This run uses the ASAP7 PDK with modified .lib files. The gates' delay, capacitance and power values were changed, so the results differ from those of the original ASAP7. The other PDK files (.lef, .gds, wire RC) are unchanged.

File: config.mk
export PLATFORM = asap7
export DESIGN_NAME = ospfb_phasecomp_reader
export DESIGN_NICKNAME = d
export VERILOG_FILES = /design/src/rtl/ospfb_phasecomp_reader_pkg.sv /design/src/rtl/ospfb_phasecomp_reader_skid.sv /design/src/rtl/ospfb_phasecomp_reader.sv
export SDC_FILE = /design/constraint.sdc
export NUM_CORES = 1
export LEC_CHECK = 0
export BUFFER_PORTS_ARGS = -buffer_cell BUFx2_ASAP7_75t_R
export CAP_MARGIN = 20
export CORE_ASPECT_RATIO = 0.9
export CORE_MARGIN = 0.5
export CORE_UTILIZATION = 40
export CORNER = TC
export CTS_CLUSTER_SIZE = 24
export DETAILED_ROUTE_END_ITERATION = 8
export GPL_TIMING_DRIVEN = 0
export MAX_ROUTING_LAYER = M5
export SLEW_MARGIN = 20
export SYNTH_ARGS = -nofsm -noshare
export SYNTH_HDL_FRONTEND = slang
export SYNTH_HIERARCHICAL = 1
export SYNTH_MINIMUM_KEEP_SIZE = 0
export SYNTH_SLANG_ARGS = --single-unit
export TC_NLDM_LIB_FILES = /design/modified/asap7sc7p5t_AO_RVT_TT_nldm_211120.lib /design/modified/asap7sc7p5t_INVBUF_RVT_TT_nldm_220122.lib /design/modified/asap7sc7p5t_OA_RVT_TT_nldm_211120.lib /design/modified/asap7sc7p5t_SIMPLE_RVT_TT_nldm_211120.lib /design/modified/asap7sc7p5t_SEQ_RVT_TT_nldm_220123.lib
File: constraint.sdc
# times in ps, capacitances in fF
create_clock -name clk -period 600 [get_ports clk]
set_input_delay 120 -clock clk [delete_from_list [all_inputs] [get_ports clk]]
set_output_delay 120 -clock clk [all_outputs]
set_load 5 [all_outputs]
File: src/rtl/ospfb_phasecomp_reader_pkg.sv
// Shared types and default constants for the OSPFB phase-compensation buffer reader.
package ospfb_phasecomp_reader_pkg;

    localparam int unsigned FFT_LEN_DEF = 64;
    localparam int unsigned DEC_FAC_DEF = 48;
    localparam int unsigned WIDTH_DEF   = 16;
    localparam int unsigned ADDR_WID    = $clog2(FFT_LEN_DEF);

    // Bank identity reuses the writer's fill-state encoding.
    typedef enum logic {FILLA, FILLB} phasecomp_state_t;

    typedef enum logic {RD_IDLE, RD_BUSY} rd_state_t;

    function automatic phasecomp_state_t other_bank(input phasecomp_state_t b);
        return (b == FILLA) ? FILLB : FILLA;
    endfunction

endpackage

File: src/rtl/ospfb_phasecomp_reader_skid.sv
// Generic 2-entry valid/ready FIFO; head register drives the output directly.
module axis_skid_fifo2 #(
    parameter int unsigned W = 17
) (
    input  logic         clk,
    input  logic         rst_n,
    input  logic         in_valid_i,
    input  logic [W-1:0] in_data_i,
    output logic         out_valid_o,
    output logic [W-1:0] out_data_o,
    input  logic         out_ready_i,
    output logic [1:0]   count_o
);

    logic         head_vld_q, head_vld_d, tail_vld_q, tail_vld_d;
    logic [W-1:0] head_q, head_d, tail_q, tail_d;
    logic [1:0]   count_q;
    logic         pop;

    // Tail only holds data while the head is occupied; a pop promotes it.
    always_comb begin
        head_vld_d = head_vld_q;
        head_d     = head_q;
        tail_vld_d = tail_vld_q;
        tail_d     = tail_q;
        pop        = head_vld_q && out_ready_i;
        if (pop) begin
            if (tail_vld_q) begin
                head_d     = tail_q;
                tail_vld_d = in_valid_i;
                if (in_valid_i) tail_d = in_data_i;
            end else begin
                head_vld_d = in_valid_i;
                if (in_valid_i) head_d = in_data_i;
            end
        end else if (in_valid_i) begin
            if (!head_vld_q) begin
                head_vld_d = 1'b1;
                head_d     = in_data_i;
            end else begin
                tail_vld_d = 1'b1;
                tail_d     = in_data_i;
            end
        end
    end

    always_ff @(posedge clk or negedge rst_n) begin
        if (!rst_n) begin
            head_vld_q <= 1'b0;
            tail_vld_q <= 1'b0;
            head_q     <= '0;
            tail_q     <= '0;
            count_q    <= 2'd0;
        end else begin
            head_vld_q <= head_vld_d;
            tail_vld_q <= tail_vld_d;
            head_q     <= head_d;
            tail_q     <= tail_d;
            count_q    <= 2'(head_vld_d) + 2'(tail_vld_d);
        end
    end

    assign out_valid_o = head_vld_q;
    assign out_data_o  = head_q;
    assign count_o     = count_q;

endmodule

File: src/rtl/ospfb_phasecomp_reader.sv
// Ping-pong bank reader: streams each full frame with a rotating start address to AXI4-Stream.
module ospfb_phasecomp_reader
    import ospfb_phasecomp_reader_pkg::*;
#(
    parameter int unsigned FFT_LEN = FFT_LEN_DEF,
    parameter int unsigned DEC_FAC = DEC_FAC_DEF,
    parameter int unsigned WIDTH   = WIDTH_DEF
) (
    input  logic                       clk,
    input  logic                       rst_n,
    input  logic                       full_a,
    input  logic                       full_b,
    output logic                       free_a,
    output logic                       free_b,
    output logic                       rd_en,
    output logic                       rd_bank,
    output logic [$clog2(FFT_LEN)-1:0] rd_addr,
    input  logic [WIDTH-1:0]           rd_data,
    output logic [WIDTH-1:0]           m_axis_tdata,
    output logic                       m_axis_tvalid,
    input  logic                       m_axis_tready,
    output logic                       m_axis_tlast,
    output logic [31:0]                frame_cnt,
    output logic                       ovf
);

    localparam int unsigned AW = $clog2(FFT_LEN);
    localparam int unsigned SW = AW + 1;
    localparam logic [AW-1:0] N_LAST = AW'(FFT_LEN - 1);
    localparam logic [SW-1:0] STEP   = SW'(DEC_FAC);
    localparam logic [SW-1:0] MODV   = SW'(FFT_LEN);

    rd_state_t        state_q, state_d;
    phasecomp_state_t cur_bank_q, cur_bank_d, exp_bank_q, exp_bank_d;
    logic [AW-1:0]    n_q, n_d, shift_q, shift_d;
    logic             issued_all_q, issued_all_d;
    logic [31:0]      frame_cnt_q, frame_cnt_d;
    logic             flag_a_q, flag_a_d, flag_b_q, flag_b_d;
    logic             ovf_q, ovf_d, free_a_q, free_b_q;
    logic             rd_vld_q, rd_last_q;

    logic             fifo_vld, pop, done, start, rel_a, rel_b;
    logic [WIDTH:0]   fifo_dout;
    logic [1:0]       fifo_cnt, occ_eff;
    logic [SW-1:0]    shift_sum;

    assign pop       = fifo_vld && m_axis_tready;
    assign done      = pop && fifo_dout[WIDTH];
    // In-flight reads count against FIFO space; a same-cycle pop frees a slot.
    assign occ_eff   = fifo_cnt + 2'(rd_vld_q) - 2'(pop);
    assign shift_sum = SW'(shift_q) + STEP;

    always_comb begin
        state_d      = state_q;
        cur_bank_d   = cur_bank_q;
        exp_bank_d   = exp_bank_q;
        n_d          = n_q;
        issued_all_d = issued_all_q;
        shift_d      = shift_q;
        frame_cnt_d  = frame_cnt_q;
        rel_a        = 1'b0;
        rel_b        = 1'b0;
        rd_en        = 1'b0;
        start        = (exp_bank_q == FILLA) ? (flag_a_q || full_a) : (flag_b_q || full_b);
        case (state_q)
            RD_IDLE: begin
                if (start) begin
                    state_d      = RD_BUSY;
                    cur_bank_d   = exp_bank_q;
                    n_d          = '0;
                    issued_all_d = 1'b0;
                end
            end
            RD_BUSY: begin
                rd_en = !issued_all_q && (occ_eff < 2'd2);
                if (rd_en) begin
                    n_d          = n_q + AW'(1);
                    issued_all_d = (n_q == N_LAST);
                end
                if (done) begin
                    rel_a       = (cur_bank_q == FILLA);
                    rel_b       = (cur_bank_q == FILLB);
                    exp_bank_d  = other_bank(cur_bank_q);
                    shift_d     = (shift_sum >= MODV) ? AW'(shift_sum - MODV) : AW'(shift_sum);
                    frame_cnt_d = frame_cnt_q + 32'd1;
                    state_d     = RD_IDLE;
                end
            end
            default: state_d = RD_IDLE;
        endcase
    end

    // Release happens before a same-cycle full pulse, so that pulse re-arms the flag cleanly.
    always_comb begin
        flag_a_d = (flag_a_q && !rel_a) || full_a;
        flag_b_d = (flag_b_q && !rel_b) || full_b;
        ovf_d    = ovf_q || (full_a && flag_a_q && !rel_a) || (full_b && flag_b_q && !rel_b);
    end

    always_ff @(posedge clk or negedge rst_n) begin
        if (!rst_n) begin
            state_q      <= RD_IDLE;
            cur_bank_q   <= FILLA;
            exp_bank_q   <= FILLA;
            n_q          <= '0;
            issued_all_q <= 1'b0;
            shift_q      <= '0;
            frame_cnt_q  <= '0;
            flag_a_q     <= 1'b0;
            flag_b_q     <= 1'b0;
            ovf_q        <= 1'b0;
            free_a_q     <= 1'b1;
            free_b_q     <= 1'b1;
            rd_vld_q     <= 1'b0;
            rd_last_q    <= 1'b0;
        end else begin
            state_q      <= state_d;
            cur_bank_q   <= cur_bank_d;
            exp_bank_q   <= exp_bank_d;
            n_q          <= n_d;
            issued_all_q <= issued_all_d;
            shift_q      <= shift_d;
            frame_cnt_q  <= frame_cnt_d;
            flag_a_q     <= flag_a_d;
            flag_b_q     <= flag_b_d;
            ovf_q        <= ovf_d;
            free_a_q     <= !flag_a_d;
            free_b_q     <= !flag_b_d;
            rd_vld_q     <= rd_en;
            rd_last_q    <= rd_en && (n_q == N_LAST);
        end
    end

    axis_skid_fifo2 #(.W(WIDTH + 1)) u_skid (
        .clk         (clk),
        .rst_n       (rst_n),
        .in_valid_i  (rd_vld_q),
        .in_data_i   ({rd_last_q, rd_data}),
        .out_valid_o (fifo_vld),
        .out_data_o  (fifo_dout),
        .out_ready_i (m_axis_tready),
        .count_o     (fifo_cnt)
    );

    assign rd_addr       = n_q + shift_q;
    assign rd_bank       = (cur_bank_q == FILLB);
    assign m_axis_tvalid = fifo_vld;
    assign m_axis_tdata  = fifo_dout[WIDTH-1:0];
    assign m_axis_tlast  = fifo_dout[WIDTH];
    assign frame_cnt     = frame_cnt_q;
    assign ovf           = ovf_q;
    assign free_a        = free_a_q;
    assign free_b        = free_b_q;

endmodule

File: asap7_excerpts/config.mk
# From asap7/config.mk (excerpt)
# The design's config.mk overrides what is set with ?=.
export DONT_USE_CELLS          = *x1p*_ASAP7* *xp*_ASAP7*
export DONT_USE_CELLS          += SDF* ICG*
export PLACE_DENSITY ?= 0.60
export MIN_ROUTING_LAYER       ?= M2
export MIN_CLK_ROUTING_LAYER   ?= M4
export MAX_ROUTING_LAYER       ?= M7
File: asap7_excerpts/tech.lef
# From asap7/lef/asap7_tech_1x_201209.lef (excerpt)
LAYER M1
  TYPE ROUTING ;
  DIRECTION VERTICAL ;
  PITCH 0.036 ;
  WIDTH 0.018 ;
END M1
LAYER M2
  TYPE ROUTING ;
  DIRECTION HORIZONTAL ;
  WIDTH 0.018 ;
  PITCH 0.045 0.036 ;
END M2
LAYER M3
  TYPE ROUTING ;
  DIRECTION VERTICAL ;
  PITCH 0.036 ;
  WIDTH 0.018 ;
END M3
LAYER M4
  TYPE ROUTING ;
  DIRECTION HORIZONTAL ;
  PITCH 0.048 ;
  WIDTH 0.024 ;
END M4
LAYER M5
  TYPE ROUTING ;
  DIRECTION VERTICAL ;
  PITCH 0.048 ;
  WIDTH 0.024 ;
END M5
LAYER M6
  TYPE ROUTING ;
  DIRECTION HORIZONTAL ;
  PITCH 0.064 ;
  WIDTH 0.032 ;
END M6
LAYER M7
  TYPE ROUTING ;
  DIRECTION VERTICAL ;
  PITCH 0.064 ;
  WIDTH 0.032 ;
  TYPE ROUTING ;
  DIRECTION VERTICAL ;
END M7
# From asap7/lef/asap7sc7p5t_28_R_1x_220121a.lef (excerpt)
SITE asap7sc7p5t
  CLASS CORE ;
  SIZE 0.054 BY 0.270 ;
END asap7sc7p5t
File: asap7_excerpts/setRC.tcl
# From asap7/setRC.tcl (excerpt)
# Resistance in kohm and capacitance in fF, per um of wire. Final timing uses extracted values instead.
set_layer_rc -layer M2 -resistance 4.62311E-02 -capacitance 1.84542E-01
set_layer_rc -layer M3 -resistance 3.63251E-02 -capacitance 1.53955E-01
set_layer_rc -layer M4 -resistance 2.03083E-02 -capacitance 1.89434E-01
set_layer_rc -layer M5 -resistance 1.93005E-02 -capacitance 1.71593E-01
set_layer_rc -layer M6 -resistance 1.18619E-02 -capacitance 1.76146E-01
set_layer_rc -layer M7 -resistance 1.25311E-02 -capacitance 1.47030E-01
set_wire_rc -signal -resistance 3.23151E-02 -capacitance 1.73323E-01
set_wire_rc -clock -resistance 5.13971E-02 -capacitance 1.44549E-01
File: asap7_excerpts/modified/cells.lib
/* Modified .lib (not the original ASAP7 values) */
/* An excerpt, not the whole library; the values are the modified ones that the flow read. Cells:
   for some kinds of gate, the type with the most instances after synthesis of the first run. Some
   cells of the worst setup path after layout of the first run are included. Some of that path's
   arcs have their delay table, with only the index points near the path's slews and loads. The
   other tables are samples, cut to their first index points. Units and nominal conditions, the same
   in each file, are given once. Everything else is left out. */
/* /design/modified/asap7sc7p5t_AO_RVT_TT_nldm_211120.lib (modified) */
library (asap7sc7p5t_AO_RVT_TT_nldm_211120) {
  delay_model : table_lookup;
  capacitive_load_unit (1,ff);
  leakage_power_unit : "1pW";
  time_unit : "1ps";
  voltage_unit : "1V";
  nom_voltage : 0.7;
  lu_table_template (delay_template_7x7_x1) {
    variable_1 : input_net_transition;
    variable_2 : total_output_net_capacitance;
  }
  cell (AOI21x1_ASAP7_75t_R) {
    area : 0.11664;
    leakage_power () {
      value : 133.307;
    }
    pin (Y) {
      direction : output;
      function : "(!A1 * !B) + (!A2 * !B)";
      timing () {
        related_pin : "A1";
        timing_sense : negative_unate;
        timing_type : combinational;
        cell_rise (delay_template_7x7_x1) {
          index_1 ("5, 10, 20");
          index_2 ("0.36, 0.72, 1.44");
          values ( \
            "12.5827, 14.9358, 19.4573", \
            "14.5033, 16.8341, 21.3827", \
            "17.369, 20.1749, 25.2295" \
          );
        }
      }
    }
    pin (A1) {
      direction : input;
      capacitance : 1.34615;
      rise_capacitance : 1.32958;
      fall_capacitance : 1.34615;
    }
    pin (A2) {
      direction : input;
      capacitance : 1.16558;
      rise_capacitance : 1.16558;
      fall_capacitance : 1.16458;
    }
    pin (B) {
      direction : input;
      capacitance : 1.37259;
      rise_capacitance : 1.37259;
      fall_capacitance : 1.3702;
    }
  }
}
/* /design/modified/asap7sc7p5t_INVBUF_RVT_TT_nldm_220122.lib (modified) */
library (asap7sc7p5t_INVBUF_RVT_TT_nldm_211120) {
  lu_table_template (delay_template_7x7_x1) {
    variable_1 : input_net_transition;
    variable_2 : total_output_net_capacitance;
  }
  power_lut_template (power_template_7x7_x1) {
    variable_1 : input_transition_time;
    variable_2 : total_output_net_capacitance;
  }
  cell (BUFx2_ASAP7_75t_R) {
    area : 0.0729;
    leakage_power () {
      value : 182.811;
    }
    pin (Y) {
      direction : output;
      function : "A";
    }
    pin (A) {
      direction : input;
      capacitance : 0.619764;
      rise_capacitance : 0.619764;
      fall_capacitance : 0.619707;
    }
  }
  cell (BUFx6f_ASAP7_75t_R) {
    area : 0.1458;
    pin (Y) {
      direction : output;
      function : "A";
      timing () {
        related_pin : "A";
        timing_sense : positive_unate;
        timing_type : combinational;
        cell_rise (delay_template_7x7_x1) {
          index_1 ("40, 80");
          index_2 ("11.52, 23.04");
          values ( \
            "36.1999, 45.376", \
            "44.2361, 53.4241" \
          );
        }
      }
    }
    pin (A) {
      direction : input;
      capacitance : 1.39533;
      rise_capacitance : 1.39396;
      fall_capacitance : 1.39533;
    }
  }
  cell (INVx1_ASAP7_75t_R) {
    area : 0.04374;
    leakage_power () {
      value : 72.1339;
    }
    pin (Y) {
      direction : output;
      function : "!A";
      internal_power () {
        related_pin : "A";
        rise_power (power_template_7x7_x1) {
          index_1 ("5, 10");
          index_2 ("0.72, 1.44, 2.88");
          values ( \
            "0.148323, 0.152204, 0.154825", \
            "0.141809, 0.14547, 0.146592" \
          );
        }
      }
    }
    pin (A) {
      direction : input;
      capacitance : 0.874098;
      rise_capacitance : 0.874098;
      fall_capacitance : 0.873702;
    }
  }
  cell (INVx3_ASAP7_75t_R) {
    area : 0.0729;
    pin (Y) {
      direction : output;
      function : "!A";
      timing () {
        related_pin : "A";
        timing_sense : negative_unate;
        timing_type : combinational;
        cell_rise (delay_template_7x7_x1) {
          index_1 ("10, 20, 40");
          index_2 ("5.76, 11.52");
          values ( \
            "21.7268, 34.1751", \
            "27.8582, 40.2369", \
            "37.8232, 52.651" \
          );
        }
      }
    }
    pin (A) {
      direction : input;
      capacitance : 2.49127;
      rise_capacitance : 2.48969;
      fall_capacitance : 2.49127;
    }
  }
}
/* /design/modified/asap7sc7p5t_OA_RVT_TT_nldm_211120.lib (modified) */
library (asap7sc7p5t_OA_RVT_TT_nldm_211120) {
  lu_table_template (delay_template_7x7_x1) {
    variable_1 : input_net_transition;
    variable_2 : total_output_net_capacitance;
  }
  cell (OA211x2_ASAP7_75t_R) {
    area : 0.11664;
    leakage_power () {
      value : 161.615;
    }
    pin (Y) {
      direction : output;
      function : "(A1 * B * C) + (A2 * B * C)";
      timing () {
        related_pin : "A1";
        timing_sense : positive_unate;
        timing_type : combinational;
        cell_rise (delay_template_7x7_x1) {
          index_1 ("5, 10, 20");
          index_2 ("1.44, 2.88, 5.76");
          values ( \
            "24.4862, 28.3831, 34.8893", \
            "25.7977, 29.6995, 36.198", \
            "28.6786, 32.5662, 39.0455" \
          );
        }
      }
    }
    pin (A1) {
      direction : input;
      capacitance : 0.575949;
      rise_capacitance : 0.570085;
      fall_capacitance : 0.575949;
    }
    pin (A2) {
      direction : input;
      capacitance : 0.609951;
      rise_capacitance : 0.609648;
      fall_capacitance : 0.609951;
    }
    pin (B) {
      direction : input;
      capacitance : 0.464698;
      rise_capacitance : 0.464698;
      fall_capacitance : 0.457308;
    }
    pin (C) {
      direction : input;
      capacitance : 0.477256;
      rise_capacitance : 0.477256;
      fall_capacitance : 0.46711;
    }
  }
}
/* /design/modified/asap7sc7p5t_SIMPLE_RVT_TT_nldm_211120.lib (modified) */
library (asap7sc7p5t_SIMPLE_RVT_TT_nldm_211120) {
  lu_table_template (delay_template_7x7_x1) {
    variable_1 : input_net_transition;
    variable_2 : total_output_net_capacitance;
  }
  power_lut_template (power_template_7x7_x1) {
    variable_1 : input_transition_time;
    variable_2 : total_output_net_capacitance;
  }
  cell (AND3x1_ASAP7_75t_R) {
    area : 0.08748;
    leakage_power () {
      value : 130.988;
    }
    pin (Y) {
      direction : output;
      function : "(A * B * C)";
      timing () {
        related_pin : "C";
        timing_sense : positive_unate;
        timing_type : combinational;
        cell_fall (delay_template_7x7_x1) {
          index_1 ("10, 20, 40");
          index_2 ("0.72, 1.44, 2.88, 5.76");
          values ( \
            "18.4246, 21.3314, 26.6532, 36.8662", \
            "22.1315, 25.0298, 30.3641, 40.6037", \
            "28.0558, 31.0768, 36.5473, 46.8204" \
          );
        }
      }
    }
    pin (A) {
      direction : input;
      capacitance : 0.690013;
      rise_capacitance : 0.689249;
      fall_capacitance : 0.690013;
    }
    pin (B) {
      direction : input;
      capacitance : 0.647028;
      rise_capacitance : 0.647028;
      fall_capacitance : 0.633088;
    }
    pin (C) {
      direction : input;
      capacitance : 0.646179;
      rise_capacitance : 0.646179;
      fall_capacitance : 0.630954;
    }
  }
  cell (NAND2x1_ASAP7_75t_R) {
    area : 0.08748;
    leakage_power () {
      value : 84.849;
    }
    pin (Y) {
      direction : output;
      function : "(!A) + (!B)";
    }
    pin (A) {
      direction : input;
      capacitance : 1.41596;
      rise_capacitance : 1.41596;
      fall_capacitance : 1.36418;
    }
    pin (B) {
      direction : input;
      capacitance : 1.41617;
      rise_capacitance : 1.41405;
      fall_capacitance : 1.41617;
    }
  }
  cell (NAND2x2_ASAP7_75t_R) {
    area : 0.1458;
    pin (Y) {
      direction : output;
      function : "(!A) + (!B)";
      timing () {
        related_pin : "A";
        timing_sense : negative_unate;
        timing_type : combinational;
        cell_fall (delay_template_7x7_x1) {
          index_1 ("10, 20, 40, 80");
          index_2 ("2.88, 5.76");
          values ( \
            "14.166, 19.6033", \
            "16.9446, 22.7856", \
            "21.0367, 27.9036", \
            "26.3897, 35.1751" \
          );
        }
      }
    }
    pin (A) {
      direction : input;
      capacitance : 2.74853;
      rise_capacitance : 2.74853;
      fall_capacitance : 2.64198;
    }
    pin (B) {
      direction : input;
      capacitance : 2.91651;
      rise_capacitance : 2.91454;
      fall_capacitance : 2.91651;
    }
  }
  cell (NOR2x1_ASAP7_75t_R) {
    area : 0.08748;
    leakage_power () {
      value : 65.6502;
    }
    pin (Y) {
      direction : output;
      function : "(!A * !B)";
      timing () {
        related_pin : "A";
        timing_sense : negative_unate;
        timing_type : combinational;
        cell_rise (delay_template_7x7_x1) {
          index_1 ("5, 10");
          index_2 ("0.72, 1.44, 2.88");
          values ( \
            "16.7131, 21.7654, 31.7185", \
            "19.4207, 24.5129, 34.5178" \
          );
        }
      }
    }
    pin (A) {
      direction : input;
      capacitance : 1.09148;
      rise_capacitance : 1.05048;
      fall_capacitance : 1.09148;
    }
    pin (B) {
      direction : input;
      capacitance : 1.10873;
      rise_capacitance : 1.10873;
      fall_capacitance : 1.10603;
    }
  }
  cell (OR4x1_ASAP7_75t_R) {
    area : 0.10206;
    leakage_power () {
      value : 71.0615;
    }
    pin (Y) {
      direction : output;
      function : "(A) + (B) + (C) + (D)";
    }
    pin (A) {
      direction : input;
      capacitance : 0.858492;
      rise_capacitance : 0.858492;
      fall_capacitance : 0.853197;
    }
    pin (B) {
      direction : input;
      capacitance : 0.794671;
      rise_capacitance : 0.779147;
      fall_capacitance : 0.794671;
    }
    pin (C) {
      direction : input;
      capacitance : 0.788799;
      rise_capacitance : 0.773322;
      fall_capacitance : 0.788799;
    }
    pin (D) {
      direction : input;
      capacitance : 0.816814;
      rise_capacitance : 0.7989;
      fall_capacitance : 0.816814;
    }
  }
  cell (OR5x2_ASAP7_75t_R) {
    area : 0.13122;
    pin (Y) {
      direction : output;
      function : "(A) + (B) + (C) + (D) + (E)";
      timing () {
        related_pin : "E";
        timing_sense : positive_unate;
        timing_type : combinational;
        cell_fall (delay_template_7x7_x1) {
          index_1 ("10, 20");
          index_2 ("5.76, 11.52");
          values ( \
            "71.5789, 84.7642", \
            "73.4968, 86.7089" \
          );
        }
      }
    }
    pin (A) {
      direction : input;
      capacitance : 0.744631;
      rise_capacitance : 0.744631;
      fall_capacitance : 0.741544;
    }
    pin (B) {
      direction : input;
      capacitance : 0.676048;
      rise_capacitance : 0.659363;
      fall_capacitance : 0.676048;
    }
    pin (C) {
      direction : input;
      capacitance : 0.673393;
      rise_capacitance : 0.656414;
      fall_capacitance : 0.673393;
    }
    pin (D) {
      direction : input;
      capacitance : 0.675579;
      rise_capacitance : 0.657445;
      fall_capacitance : 0.675579;
    }
    pin (E) {
      direction : input;
      capacitance : 0.728918;
      rise_capacitance : 0.709492;
      fall_capacitance : 0.728918;
    }
  }
  cell (TIEHIx1_ASAP7_75t_R) {
    area : 0.04374;
    leakage_power () {
      value : 1.08727;
    }
    pin (H) {
      direction : output;
      function : "1";
    }
  }
  cell (XNOR2x2_ASAP7_75t_R) {
    area : 0.16038;
    leakage_power () {
      value : 186.864;
    }
    pin (Y) {
      direction : output;
      function : "(A * B) + (!A * !B)";
      timing () {
        related_pin : "A";
        timing_sense : positive_unate;
        timing_type : combinational;
        when : "B";
        cell_rise (delay_template_7x7_x1) {
          index_1 ("5, 10, 20");
          index_2 ("1.44, 2.88, 5.76");
          values ( \
            "37.0912, 43.3509, 54.1007", \
            "39.0469, 45.3057, 56.0577", \
            "42.8547, 49.0928, 59.8048" \
          );
        }
      }
      internal_power () {
        related_pin : "B";
        when : "!A";
        rise_power (power_template_7x7_x1) {
          index_1 ("5, 10");
          index_2 ("1.44, 2.88");
          values ( \
            "0.504382, 0.512455", \
            "0.500304, 0.508042" \
          );
        }
      }
    }
    pin (A) {
      direction : input;
      capacitance : 1.06019;
      rise_capacitance : 1.05555;
      fall_capacitance : 1.06019;
    }
    pin (B) {
      direction : input;
      capacitance : 1.02498;
      rise_capacitance : 1.02498;
      fall_capacitance : 0.910989;
    }
  }
}
/* /design/modified/asap7sc7p5t_SEQ_RVT_TT_nldm_220123.lib (modified) */
library (asap7sc7p5t_SEQ_RVT_TT_nldm_220123) {
  lu_table_template (delay_template_7x7) {
    variable_1 : input_net_transition;
    variable_2 : total_output_net_capacitance;
  }
  power_lut_template (passive_power_template_7x1) {
    variable_1 : input_transition_time;
  }
  cell (DFFASRHQNx1_ASAP7_75t_R) {
    area : 0.37908;
    leakage_power () {
      value : 225.073;
    }
    pin (QN) {
      direction : output;
      function : "IQN";
      timing () {
        related_pin : "CLK";
        timing_sense : non_unate;
        timing_type : rising_edge;
        cell_fall (delay_template_7x7) {
          index_1 ("10, 20, 40");
          index_2 ("1.44, 2.88, 5.76");
          values ( \
            "56.865, 65.4981, 78.2558", \
            "60.0561, 68.6909, 81.4508", \
            "65.4378, 74.0752, 86.8389" \
          );
        }
      }
    }
    pin (CLK) {
      direction : input;
      capacitance : 0.518447;
      rise_capacitance : 0.518447;
      fall_capacitance : 0.516428;
      internal_power () {
        when : "(!D * !RESETN * !SETN * !QN)";
        rise_power (passive_power_template_7x1) {
          index_1 ("5, 10, 20");
          values ( \
            "0.336438, 0.332776, 0.326627" \
          );
        }
      }
    }
    pin (D) {
      direction : input;
      capacitance : 0.62908;
      rise_capacitance : 0.62908;
      fall_capacitance : 0.625806;
    }
    pin (RESETN) {
      direction : input;
      capacitance : 0.828565;
      rise_capacitance : 0.828565;
      fall_capacitance : 0.825803;
    }
    pin (SETN) {
      direction : input;
      capacitance : 1.20898;
      rise_capacitance : 1.20651;
      fall_capacitance : 1.20898;
    }
    ff (IQN,IQNN) {
      clear : "!SETN";
      clocked_on : "CLK";
      next_state : "!D";
      preset : "!RESETN";
    }
  }
}
The following results are with the modified .lib, not the original.
==> Use of the excerpt's cells after synthesis of the first run <==
{ "synth_cell_usage": {"columns": ["cell_type", "count", "area_um2"], "rows": [
  ["INVx1", 92, 4.024],
  ["DFFASRHQNx1", 89, 33.738],
  ["XNOR2x2", 28, 4.491],
  ["AOI21x1", 20, 2.333],
  ["AND3x1", 19, 1.662],
  ["BUFx2", 18, 1.312],
  ["OA211x2", 17, 1.983],
  ["OR4x1", 16, 1.633],
  ["NOR2x1", 12, 1.050],
  ["NAND2x1", 4, 0.350],
  ["BUFx6f", 3, 0.437],
  ["NAND2x2", 2, 0.292],
  ["TIEHIx1", 2, 0.087],
  ["OR5x2", 1, 0.131],
  ["types not in the excerpt (21)", 122, 14.230],
  ["total", 445, 67.753]
]} }

==> Slew, load and delay along the final worst setup path of the first run <==
Extracted parasitics: loads include the wires, and delays are computed at the effective capacitance, not at the whole load.
{ "layout_path_start": {"path_type": "register -> output", "launch_clk_at_ps": 77.0} }
{ "layout_path_arcs": {"columns": ["cell_type", "pins", "edge_in_out", "wire_delay_in_ps", "input_transition_ps", "fanout", "load_fF", "arc_delay_ps"], "rows": [
  ["DFFASRHQNx1", "CLK to QN", "rise to fall", 0.0, 29.3, 1, 1.55, 63.1],
  ["BUFx6f", "A to Y", "fall to fall", 0.2, 27.2, 7, 8.72, 31.3],
  ["INVx3", "A to Y", "fall to rise", 0.8, 18.4, 9, 9.29, 33.7],
  ["BUFx6f", "A to Y", "rise to rise", 1.5, 52.3, 14, 14.39, 38.8],
  ["NAND2x2", "A to Y", "rise to fall", 5.5, 36.5, 4, 3.41, 21.4],
  ["AND3x1", "C to Y", "fall to fall", 0.2, 27.8, 2, 2.04, 29.5],
  ["OR5x2", "E to Y", "fall to fall", 0.2, 19.8, 8, 8.55, 78.9],
  ["NAND2x2", "A to Y", "fall to rise", 1.8, 50.1, 2, 1.90, 31.9],
  ["BUFx2", "A to Y", "rise to rise", 0.2, 32.3, 1, 5.18, 38.6]
]} }
{ "layout_capture": {"arrival_time_ps": 455.0, "t_required_ps": 480.0, "slack_ps": 25.0} }

The following results are with the modified .lib, not the original.
==> summary by stage, run 1 <==
Yosys
The leading area contributor after synthesis is DFFASRHQNx1_ASAP7_75t_R. The post-synthesis register bit count is 89. In the synthesized netlist the async set-or-reset flop fraction comes to 100%.

The most frequent cell after synthesis is INVx1_ASAP7_75t_R. Yosys printed 33 warnings. The summed instance area of the synthesized netlist is 67.8 µm². The post-synthesis area per instance is 0.152 µm². Counting distinct cell types in the post-synthesis netlist gives 35. Ranked by total cell area, the synthesized netlist is headed by DFFASRHQNx1_ASAP7_75t_R (50%), XNOR2x2_ASAP7_75t_R (6.6%), INVx1_ASAP7_75t_R (5.9%). For this run, the leading register cell type out of synthesis is DFFASRHQNx1_ASAP7_75t_R. In this run the biggest area consumer among cell types represents 49.8% of the synthesized area. The sequential fraction of the synthesis area is 49.8%. The post-synthesis cell count is 445. By count the netlist is led by INVx1_ASAP7_75t_R (92), DFFASRHQNx1_ASAP7_75t_R (89), XNOR2x2_ASAP7_75t_R (28).

STA
The final count of hold timing violations is 0. The post-route clock skew is 4.71 ps. Timing would allow up to 1740 MHz. The worst slew margin relative to its limit is 56.4%. For the pin with the worst max-slew slack, the measured transition is 139 ps.

The part of the cycle the worst path needs is 95.8%. The final number of max-transition violations is 0. The worst slack on hold paths is 47.5 ps. The clock period could shrink to 575 ps.

The count of endpoints failing setup in the final report is 0. Setup repair after global routing left no endpoint under its margin. After routing, the total negative slack on setup checks comes to 0 ps.

Final layout
The filler cells instantiated in the layout total 917. The number of nets in the final layout is 649. The post-synthesis to final-layout area growth is 22.0%. The number of antenna repair diodes is 0.

In the final layout, the share of cells above drive strength 1 is 32.3%.

Die
The floorplan step defined a die boundary enclosing 196 µm². The floorplan step defined a core boundary enclosing 166 µm². The initial cell density of the core is 40.8%. The total I/O pin count is 82. The chip height is 13.3 µm. In this run the horizontal extent of the chip is 14.7 µm.

The initialized floorplan defines 45 standard-cell rows.

Critical path
The arrival time reported for the critical path endpoint is 455 ps. The critical path starts at u_skid/out_valid_o. The maximum fanout along the worst path is 14. The type of the worst setup path is flop to output port. STA classifies the critical path startpoint as a flop. The kind of capture point of the worst setup path is an output port. STA puts the critical path data required time at 480 ps. The startpoint identified for the worst register-to-register timing path is u_skid/out_valid_o.

Clock tree
Hold repair after CTS inserted 0 buffers. The number of clock buffers inserted by TritonCTS is 9. The H-tree depth is 3. After clock tree synthesis, the clock-pin slew on the worst setup and hold paths is 29 ps. The TritonCTS clock tree is built. Counting along the longest clock path gives a buffer depth of 2. For this design, the sink count on the clock tree is 89. The worst-skew pair later-pin latency is 78 ps. In this run the clock root is driven by a BUFx4_ASAP7_75t_R.

Drt
The post-detailed-route via-to-cell ratio is 6.62. The sum of routed wire length over all layers is 1.27 mm. The first routing iteration left 149 violations.

For this run, design rule violations remaining after detail routing come to 0. The total number of vias is 4760. The number of routed nets with antenna violations is 0. Before antenna repair, the detailed router went through 4 iterations. After detailed routing, the average wire length per cell comes to 1.77 µm.

Global route
The number of global-route vias before repair is 4495. The global routing usage summed across all routing layers is 10.8%. The first-pass GRT wire length is 2.09 mm. Summed over all layers, the global routing overflow is 0. The pin count of the biggest net entering global routing is 33.

Pwr
Sequential cells burn 41.5% of the power. The leakage power total is 59.5 nW. Cell internal power was estimated by the tool at 0.000470 W. The power per unit of standard cell area is 9850 nW/µm². The share of total power dissipated in combinational logic is 47.3%. Summed over all nets, the switching power comes to 0.000344 W.

The switching fraction of total power is 42.2%. The worst IR drop on VDD is 2400 µV. The clock network accounts for 11.2% of the total power.

Placed design
The HPWL after detailed placement is 935 µm. The count of buffers inserted at the top-level ports is 81. The final RePlAce weighted congestion is 0.587.

Hold path
The kind of path behind the tightest hold check is input pin to async pin.

Run
The count of maximum capacitance violations is 0.

Outcome
The run finished with clean final reports.
==> worst paths after layout <==
| path | endpoint | slack [ps] | cells after the start |
|---|---|---|---|
| max reg2reg | frame_cnt[27] | 140 | 9 |
| max in group asynchronous | u_skid/out_data_o[0] | 447 | 3 |
| min reg2reg | u_skid/tail_q[15] | 64 | 1 |
| min | flag_b_q | 48 | 1 |
| min in group clk | u_skid/tail_q[15] | 64 | 1 |
| max | rd_en | 25 | 8 |
==> layout make-up <==
cell class                 count  area [µm²]  area share (%)
tie                           89        3.89            4.71
timing repair buffer          85        6.98            8.45
buffer                        26        2.29            2.77
tap                           90        2.62            3.18
sequential                    89        33.7            40.8
clock inverter                 1      0.0583          0.0706
multi-input combinational    235        27.7            33.5
inverter                      93        4.10            4.96
clock buffer                  11        1.27            1.53
==> power groups by stage <==
stage          Combinational, W  Sequential, W  Clock [W]
5_1_grt                0.000403       0.000342  0.0000985
2_1_floorplan          0.000312       0.000339          0
3_5_place_dp           0.000379       0.000345          0
6_report               0.000385       0.000338  0.0000909
4_1_cts                0.000385       0.000338  0.0000935
3_3_place_gp           0.000375       0.000345          0
==> stage by stage <==
stage          utilization, %  std cells  total power [W]  cell area, µm²  setup slack, ps
3_5_place_dp             48.8        706         0.000723            81.1             32.7
3_3_place_gp             48.2        703         0.000720            80.1             34.2
6_report                 49.8        719         0.000814            82.7             25.0
4_1_cts                  49.8        719         0.000817            82.6             7.52
2_1_floorplan               -        532         0.000652            71.6             92.4
5_1_grt                  49.8        719         0.000843            82.7             7.60
==> layout by cell type (no fill, tap or decap), drive strengths merged, types with 4 or more instances in the layout <==
cell type / netlist / layout
OR3: 15 / 15
AND2: 10 / 10
OA211: 17 / 17
NOR2: 12 / 12
AOI21: 20 / 20
OR4: 22 / 22
BUF: 26 / 122
AOI211: 16 / 16
INV: 93 / 94
TIEHI: 2 / 89
NAND2: 6 / 6
AND4: 20 / 20
AND3: 19 / 19
OR5: 7 / 7
AO22: 4 / 4
OR2: 7 / 7
DFFASRHQN: 89 / 89
XNOR2: 34 / 34
AO21: 6 / 6
AO32: 6 / 6
OAI21: 5 / 5
==> registers in the layout, indices dropped and copies added, names as in the netlist <==
register and cells:
frame_cnt 32, rd_vld_q 1, u_skid/out_data_o 17, state_q 1
flag_b_q 1, u_skid/out_valid_o 1, rd_last_q 1, rd_bank 1
n_q 6, exp_bank_q 1, u_skid/tail_vld_q 1, shift_q 2
flag_a_q 1, ovf 1, free_b 1, free_a 1
issued_all_q 1, u_skid/tail_q 17, u_skid/count_o 2
==> per-layer routing <==
layer  track usage (%)  wire, µm  vias to the layer above
M1                   -         -                     1762
M2                20.2       520                     2636
M3                15.5       607                      295
M7                   -         0                        -
M4                3.02       104                       67
M6                   -         0                        0
M5                2.33        42                        0
==> cell families (layout without fill, tap and decap cells) <==
group	count (synthesis)	after routing	synth area share, %
flip-flops	89	89	49.8
AND/OR/NAND/NOR	118	118	16.8
XOR/XNOR	35	35	8.41
AO/OA/AOI/OAI	82	82	15.6
buffers and inverters	119	216	9.30
other	2	89	0.129
==> what timing repair did <==
action	in CTS	in global routing
pin swaps	1	0
resized for setup	4	2
setup buffers	1	0
setup endpoints to repair	1	1
==> worst max-delay path, cell delays in order (launching register included) <==
cell and delay (ps):
DFFASRHQNx1_ASAP7_75t_R 63, BUFx6f_ASAP7_75t_R 31, INVx3_ASAP7_75t_R 34, BUFx6f_ASAP7_75t_R 39
NAND2x2_ASAP7_75t_R 21, AND3x1_ASAP7_75t_R 30, OR5x2_ASAP7_75t_R 79, NAND2x2_ASAP7_75t_R 32
BUFx2_ASAP7_75t_R 39
Note: power is estimated with default switching activity, not from simulation.
==> run 2, diff against run 1 <==
Settings changed: RECOVER_POWER set to 50.
The following results are with the modified .lib, not the original.
==> run 2 against run 1 <==
Effect of this change:
- final cell count unchanged
- first-iteration DRC count decreased by 6.7%
- clock-buffer cell count unchanged
- via count decreased by 0.86%
- non-clock buffer count unchanged
- largest cell class unchanged
- die area unchanged
==> summary by stage, run 2 (synthesis results as in run 1) <==
Outcome
Result of the run: complete, no violations (unchanged).

Die
The total I/O pin count was 82 (unchanged). The die extent in x is 14.7 µm (unchanged). The placeable core area is 166 µm² (unchanged).

The initial cell density of the core is 40.8% (unchanged). The chip height is 13.3 µm (unchanged). The row count is 45 (unchanged). The overall die area is 196 µm² (unchanged).

Final layout
The number of antenna repair diodes was 0 (unchanged). The number of flip-flops under the largest register name came to 32 (unchanged). The layout cell share with drive strength beyond 1 is 32.0% (was 32.3%).

The post-synthesis to final-layout area growth came to 20.6% (was 22.0%). Most frequent cells in the layout: BUFx2_ASAP7_75t_R (104), INVx1_ASAP7_75t_R (92), DFFASRHQNx1_ASAP7_75t_R (89), TIEHIx1_ASAP7_75t_R (89), XNOR2x2_ASAP7_75t_R (28) (was BUFx2_ASAP7_75t_R (97), INVx1_ASAP7_75t_R (92), DFFASRHQNx1_ASAP7_75t_R (89), TIEHIx1_ASAP7_75t_R (89), XNOR2x2_ASAP7_75t_R (28)). The number of nets in the final layout is 649 (unchanged). The fill cell instance count of the final layout is 925 (was 917). The most common library cell in the layout ignoring fill and taps is BUFx2_ASAP7_75t_R (unchanged).

Run
The count of maximum capacitance violations is 0 (unchanged).

Clock tree
The number of clock buffers inserted by TritonCTS is 9 (unchanged). The clock net sink count is 89 (unchanged). The buffer cell driving the clock tree root is BUFx4_ASAP7_75t_R (unchanged). The clock-pin transition on the worst setup and hold timing paths is 30 ps (was 29 ps). The buffer depth of the longest clock path is 2 (unchanged).

The TritonCTS clock tree was built (unchanged). The H-tree depth is 3 (unchanged). The cts-stage hold buffer count is 0 (unchanged). The worst-skew pair later-pin latency is 77 ps (was 78 ps).

Pwr
The combinational cell fraction of total power is 47.0% (was 47.3%). The leakage power total is 57.4 nW (was 59.5 nW). The internal power of the cells is 0.000468 W (was 0.000470 W).

The power per unit of standard cell area is 9900 nW/µm² (was 9850 nW/µm²). The clock network power share is 11.2% (about the same). The sequential power share is 41.7% (was 41.5%). The net switching power of the design is 0.000342 W (was 0.000344 W).

The worst IR drop on VDD was 2400 µV (about the same). The switching fraction of total power is 42.2% (about the same).

Drt
The wire length per cell after detailed routing is 1.78 µm (was 1.77 µm). The count of routing violations after the opening detailed-route iteration is 139 (was 149). The detailed-routing iteration count for the pre-antenna-repair pass came to 3 (was 4). The sum of routed wire length over all layers was 1.28 mm (was 1.27 mm).

The total number of vias was 4719 (was 4760). The remaining design rule violation count is 0 (unchanged). The post-detailed-route via-to-cell ratio came to 6.56 (was 6.62). The number of routed nets with antenna violations is 0 (unchanged).

Global route
The global-route congestion overflow total is 0 (unchanged). The number of global-route vias before repair is 4495 (unchanged). The global routing usage summed across all routing layers is 10.8% (unchanged). The pin count of the biggest net entering global routing is 33 (unchanged). The first-pass GRT wire length is 2.09 mm (unchanged).

STA
The final count of hold timing violations is 0 (unchanged). The final number of max-transition violations is 0 (unchanged). The clock period minus final worst setup slack is 573 ps (was 575 ps). The post-route clock skew is 4.63 ps (was 4.71 ps).

The sum of negative setup slack was 0 ps (unchanged). The final setup slack of the worst path is 27.1 ps (was 25.0 ps). RSZ-0062 raised after global routing: false (unchanged). The maximum clock frequency was 1750 MHz (was 1740 MHz). The count of endpoints failing setup in the final report is 0 (unchanged). The part of the cycle the worst path needs was 95.5% (was 95.8%).

The worst slew margin relative to its limit is 43.9% (was 56.4%). The actual slew at the worst max-slew pin is 179 ps (was 139 ps).

Critical path
The maximum fanout along the worst path was 14 (unchanged). The slowest cell on the critical path is OR5x2_ASAP7_75t_R (unchanged). List of cells traversed by the critical path: BUFx6f, INVx3, BUFx6f, NAND2x2, AND3x1, OR5x2, NAND2x2, BUFx2 (unchanged). The delay of the slowest critical-path stage came to 79 ps (about the same).

The type of the worst setup path is flop to output port (unchanged). The arrival time reported for the critical path endpoint is 453 ps (was 455 ps). The required time of the worst setup path is 480 ps (about the same). The kind of capture point of the worst setup path is an output port (unchanged). The startpoint kind of the worst setup timing path is a flop (unchanged).

Hold path
The kind of path behind the tightest hold check was input pin to async pin (unchanged).

Placed design
The worst-case setup slack after placement is 32.7 ps (unchanged). The HPWL after detailed placement is 935 µm (unchanged). The final RePlAce weighted congestion is 0.587 (unchanged).

The count of buffers inserted at the top-level ports is 81 (unchanged).
-- run 2: worst max-delay path, delay by kind of cell (launching register included) --
kind | cells | cell delay [ps]
simple gates | 4 | 161
buf+inv | 4 | 142
flops | 1 | 63
-- run 2: metal layers --
metal	wire length (µm)	part of all wire, %	track usage, %	vias to the layer above
M1	-	-	-	1761
M2	533	42	20.2	2620
M3	606	47	15.5	273
M4	94	7.4	3.02	65
M5	42	3.3	2.33	0
M6	0	0	-	0
M7	0	0	-	-
-- run 2: cell type report --
class | count | area [µm²] | area share (%)
plain buffers | 26 | 2.22 | 2.71
clock buffers | 11 | 1.27 | 1.55
clock inverters | 1 | 0.0583 | 0.0714
inverters | 93 | 4.10 | 5.01
multi-input cells | 235 | 27.6 | 33.8
flip-flops and latches | 89 | 33.7 | 41.3
well taps | 90 | 2.62 | 3.21
tie cells | 89 | 3.89 | 4.76
repair buffers | 85 | 6.21 | 7.60
-- run 2: power groups by stage --
stage / combinational [W] / sequential (W) / clock (W)
floorplan: 0.000312 / 0.000339 / 0
global placement: 0.000375 / 0.000345 / 0
detailed placement: 0.000379 / 0.000345 / 0
CTS: 0.000385 / 0.000338 / 0.0000935
global route: 0.000399 / 0.000342 / 0.0000985
finish: 0.000381 / 0.000338 / 0.0000909
-- run 2: path summary, 6_finish.rpt --
path / startpoint / end / slack [ps] / depth (start not counted)
worst max-delay path: u_skid/out_valid_o / rd_en / 27 / 8
worst min-delay path: rst_n / flag_b_q / 44 / 1
worst max register to register: u_skid/out_valid_o / frame_cnt[27] / 141 / 9
worst min register to register: u_skid/tail_q[2] / u_skid/tail_q[2] / 64 / 1
max in group asynchronous: rst_n / u_skid/out_data_o[0] / 339 / 3
min in group clk: u_skid/tail_q[2] / u_skid/tail_q[2] / 64 / 1
-- run 2: metrics by stage --
step | power (W) | hold WS [ps] | utilization (%) | instance area [µm²] | instances
floorplan | 0.000652 | 62.7 | - | 71.6 | 532
global route | 0.000839 | 37.6 | 49.2 | 81.7 | 719
detailed placement | 0.000723 | 65.1 | 48.8 | 81.1 | 706
global placement | 0.000720 | 64.5 | 48.2 | 80.1 | 703
finish | 0.000809 | 44.2 | 49.2 | 81.7 | 719
CTS | 0.000817 | 43.9 | 49.8 | 82.6 | 719
-- run 2: timing repair --
item,in CTS,in global routing
endpoints found under the hold margin,0,0
endpoints found under the setup margin,1,1
setup buffers,1,0
resized for setup,4,2
pin swaps,1,0
gates cloned,0,0
==> run 3, diff against run 2 <==
Settings changed: REMOVE_ABC_BUFFERS set to 1.
The following results are with the modified .lib, not the original.
==> run 3 against run 2 <==
Effect of this change:
- via count decreased by 1.7%
- die area did not move
- sequential share of layout area up 0.69 points
- power decreased by 0.19%
- first-iteration DRC count is 30% lower
- cell area decreased by 1.6%
- flip-flop and latch count unchanged
- final cell count fell by 2.5%
- register-to-register slack improved by 19 ps
- sequential power up 2%
==> summary by stage, run 3 (synthesis results as in run 1) <==
Clock tree
The worst-skew pair later-pin latency came to 80 ps (was 77 ps). The clock net sink count came to 89 (unchanged). The number of clock buffers inserted by TritonCTS is 9 (unchanged). The H-tree depth is 3 (unchanged).

The cts-stage hold buffer count is 0 (unchanged). The buffer cell driving the clock tree root is BUFx4_ASAP7_75t_R (unchanged). The TritonCTS clock tree is built (unchanged).

The buffer depth of the longest clock path came to 2 (unchanged). The clock-pin transition on the worst setup and hold timing paths is 31 ps (was 30 ps).

Final layout
The area taken by multi-input logic gates is 27.6 µm² (about the same). Most frequent cells in the layout: INVx1_ASAP7_75t_R (93), DFFASRHQNx1_ASAP7_75t_R (89), TIEHIx1_ASAP7_75t_R (89) (was BUFx2_ASAP7_75t_R (104), INVx1_ASAP7_75t_R (92), DFFASRHQNx1_ASAP7_75t_R (89), TIEHIx1_ASAP7_75t_R (89), XNOR2x2_ASAP7_75t_R (28)). The most common library cell in the layout ignoring fill and taps is INVx1_ASAP7_75t_R (was BUFx2_ASAP7_75t_R). The area taken by flip-flops and latches was 33.7 µm² (unchanged). The post-synthesis to final-layout area growth is 18.7% (was 20.6%). The number of antenna repair diodes is 0 (unchanged). The layout cell share with drive strength beyond 1 is 29.5% (was 32.0%). The fill cell instance count of the final layout is 907 (was 925).

The number of nets in the final layout came to 628 (was 649). The number of flip-flops under the largest register name is 32 (unchanged).

Critical path
List of cells traversed by the critical path: INVx5, NAND2x2, AND3x1, OR5x1, NAND2x1, BUFx2 (was BUFx6f, INVx3, BUFx6f, NAND2x2, AND3x1, OR5x2, NAND2x2, BUFx2). The arrival time reported for the critical path endpoint came to 461 ps (was 453 ps). The startpoint kind of the worst setup timing path is a flop (unchanged). The type of the worst setup path is flop to output port (unchanged).

The kind of capture point of the worst setup path is an output port (unchanged). The slowest cell on the critical path is DFFASRHQNx1_ASAP7_75t_R (was OR5x2_ASAP7_75t_R). The delay of the slowest critical-path stage came to 81 ps (was 79 ps). The maximum fanout along the worst path is 11 (was 14). The required time of the worst setup path is 480 ps (about the same).

STA
The actual slew at the worst max-slew pin came to 240 ps (was 179 ps). The part of the cycle the worst path needs came to 96.8% (was 95.5%). The final count of hold timing violations was 0 (unchanged).

The worst slew margin relative to its limit is 25.1% (was 43.9%). The post-route clock skew is 4.87 ps (was 4.63 ps). The final number of max-transition violations is 0 (unchanged). The count of endpoints failing setup in the final report is 0 (unchanged). RSZ-0062 raised after global routing: false (unchanged). The maximum clock frequency is 1720 MHz (was 1750 MHz).

The worst slack on hold paths is 62.2 ps (was 44.2 ps). The clock period minus final worst setup slack came to 581 ps (was 573 ps).

Drt
The count of routing violations after the opening detailed-route iteration came to 97 (was 139). The post-detailed-route via-to-cell ratio is 6.61 (was 6.56). The detailed-routing iteration count for the pre-antenna-repair pass is 3 (unchanged). The number of routed nets with antenna violations came to 0 (unchanged). The wire length per cell after detailed routing is 1.87 µm (was 1.78 µm). The sum of routed wire length over all layers is 1.31 mm (was 1.28 mm).

The total number of vias is 4637 (was 4719). The remaining design rule violation count came to 0 (unchanged).

Run
The count of maximum capacitance violations came to 0 (unchanged).

Die
The placeable core area is 166 µm² (unchanged). The overall die area is 196 µm² (unchanged). The row count is 45 (unchanged).

The chip height is 13.3 µm (unchanged). The total I/O pin count came to 82 (unchanged). The initial cell density of the core is 40.8% (unchanged). The die extent in x was 14.7 µm (unchanged).

Pwr
The combinational cell fraction of total power came to 44.9% (was 47.0%). The switching fraction of total power came to 42.5% (was 42.2%). The leakage power total is 54.8 nW (was 57.4 nW). The internal power of the cells is 0.000465 W (was 0.000468 W). The net switching power of the design is 0.000343 W (was 0.000342 W). The worst IR drop on VDD is 2350 µV (was 2400 µV). The final total power was 0.000808 W (was 0.000809 W). The sequential power share was 42.6% (was 41.7%). The clock network power share is 12.5% (was 11.2%). The power per unit of standard cell area is 10100 nW/µm² (was 9900 nW/µm²).

Outcome
Result of the run: complete, no violations (unchanged).

Placed design
The HPWL after detailed placement was 899 µm (was 935 µm). The count of buffers inserted at the top-level ports is 81 (unchanged). The final RePlAce weighted congestion was 0.569 (was 0.587).

Global route
The number of global-route vias before repair is 4541 (was 4495). The pin count of the biggest net entering global routing is 35 (was 33). The global-route congestion overflow total is 0 (unchanged).

The global routing usage summed across all routing layers is 11.1% (was 10.8%). The first-pass GRT wire length came to 2.13 mm (was 2.09 mm).

Hold path
The kind of path behind the tightest hold check is input pin to async pin (unchanged).
run 3: final cells by class:
type	count	area share, %
sequential	89	42.0
multi-input combinational	235	34.3
timing repair buffer	89	8.36
inverter	93	5.13
tie	89	4.84
tap	90	3.26
clock buffer	13	1.89
clock inverter	2	0.163
timing repair inverter	1	0.0544
run 3: per-stage QoR:
stage          util (%)  setup slack [ps]  instance area [µm²]  std cells  TNS (ps)
3_3_place_gp       46.9             -99.6                 77.9        677      -381
6_report           48.4              18.9                 80.4        701         0
4_1_cts            48.9              8.05                 81.2        701         0
5_1_grt            48.4             0.707                 80.4        701         0
2_1_floorplan         -             -3.19                 69.3        506     -3.19
3_5_place_dp       47.7             -94.3                 79.2        683      -363
run 3: per-layer routing:
layer  track usage (%)  vias up  wire length (µm)
M3                17.7      248               667
M1                   -     1721                 -
M6                   -        0                 0
M7                   -        -                 0
M2                18.5     2613               510
M5                2.40        0                38
M4                3.12       55                92
run 3: critical path: cells and delay by family, from the launching register on:
kind | cells | cell delay (ps)
buffers and inverters | 2 | 97
flip-flops | 1 | 81
AND/OR/NAND/NOR | 4 | 200
run 3: final timing paths:
check / start / to / slack [ps] / cells after the start
setup / recovery: u_skid/out_valid_o / rd_en / 19 / 6
hold / removal: rst_n / frame_cnt[31] / 62 / 1
setup reg to reg: u_skid/out_data_o[16] / frame_cnt[21] / 160 / 6
hold reg to reg: u_skid/tail_q[7] / u_skid/tail_q[7] / 64 / 1
max in group asynchronous: rst_n / n_q[2] / 255 / 3
min in group clk: u_skid/tail_q[7] / u_skid/tail_q[7] / 64 / 1
run 3: power by group through the flow:
stage	combinational [W]	clock [W]	sequential, W
after floorplan	0.000286	0	0.000349
after global placement	0.000348	0	0.000357
after detailed placement	0.000355	0	0.000358
after CTS	0.000368	0.000105	0.000345
after global routing	0.000379	0.000110	0.000348
final	0.000363	0.000101	0.000344
run 3: repair_timing:
| item | in CTS | in global routing |
|---|---|---|
| gates resized for setup | 3 | 1 |
| endpoints found under the setup margin | 21 | 1 |
| cloned | 1 | 0 |
| setup buffers | 2 | 0 |
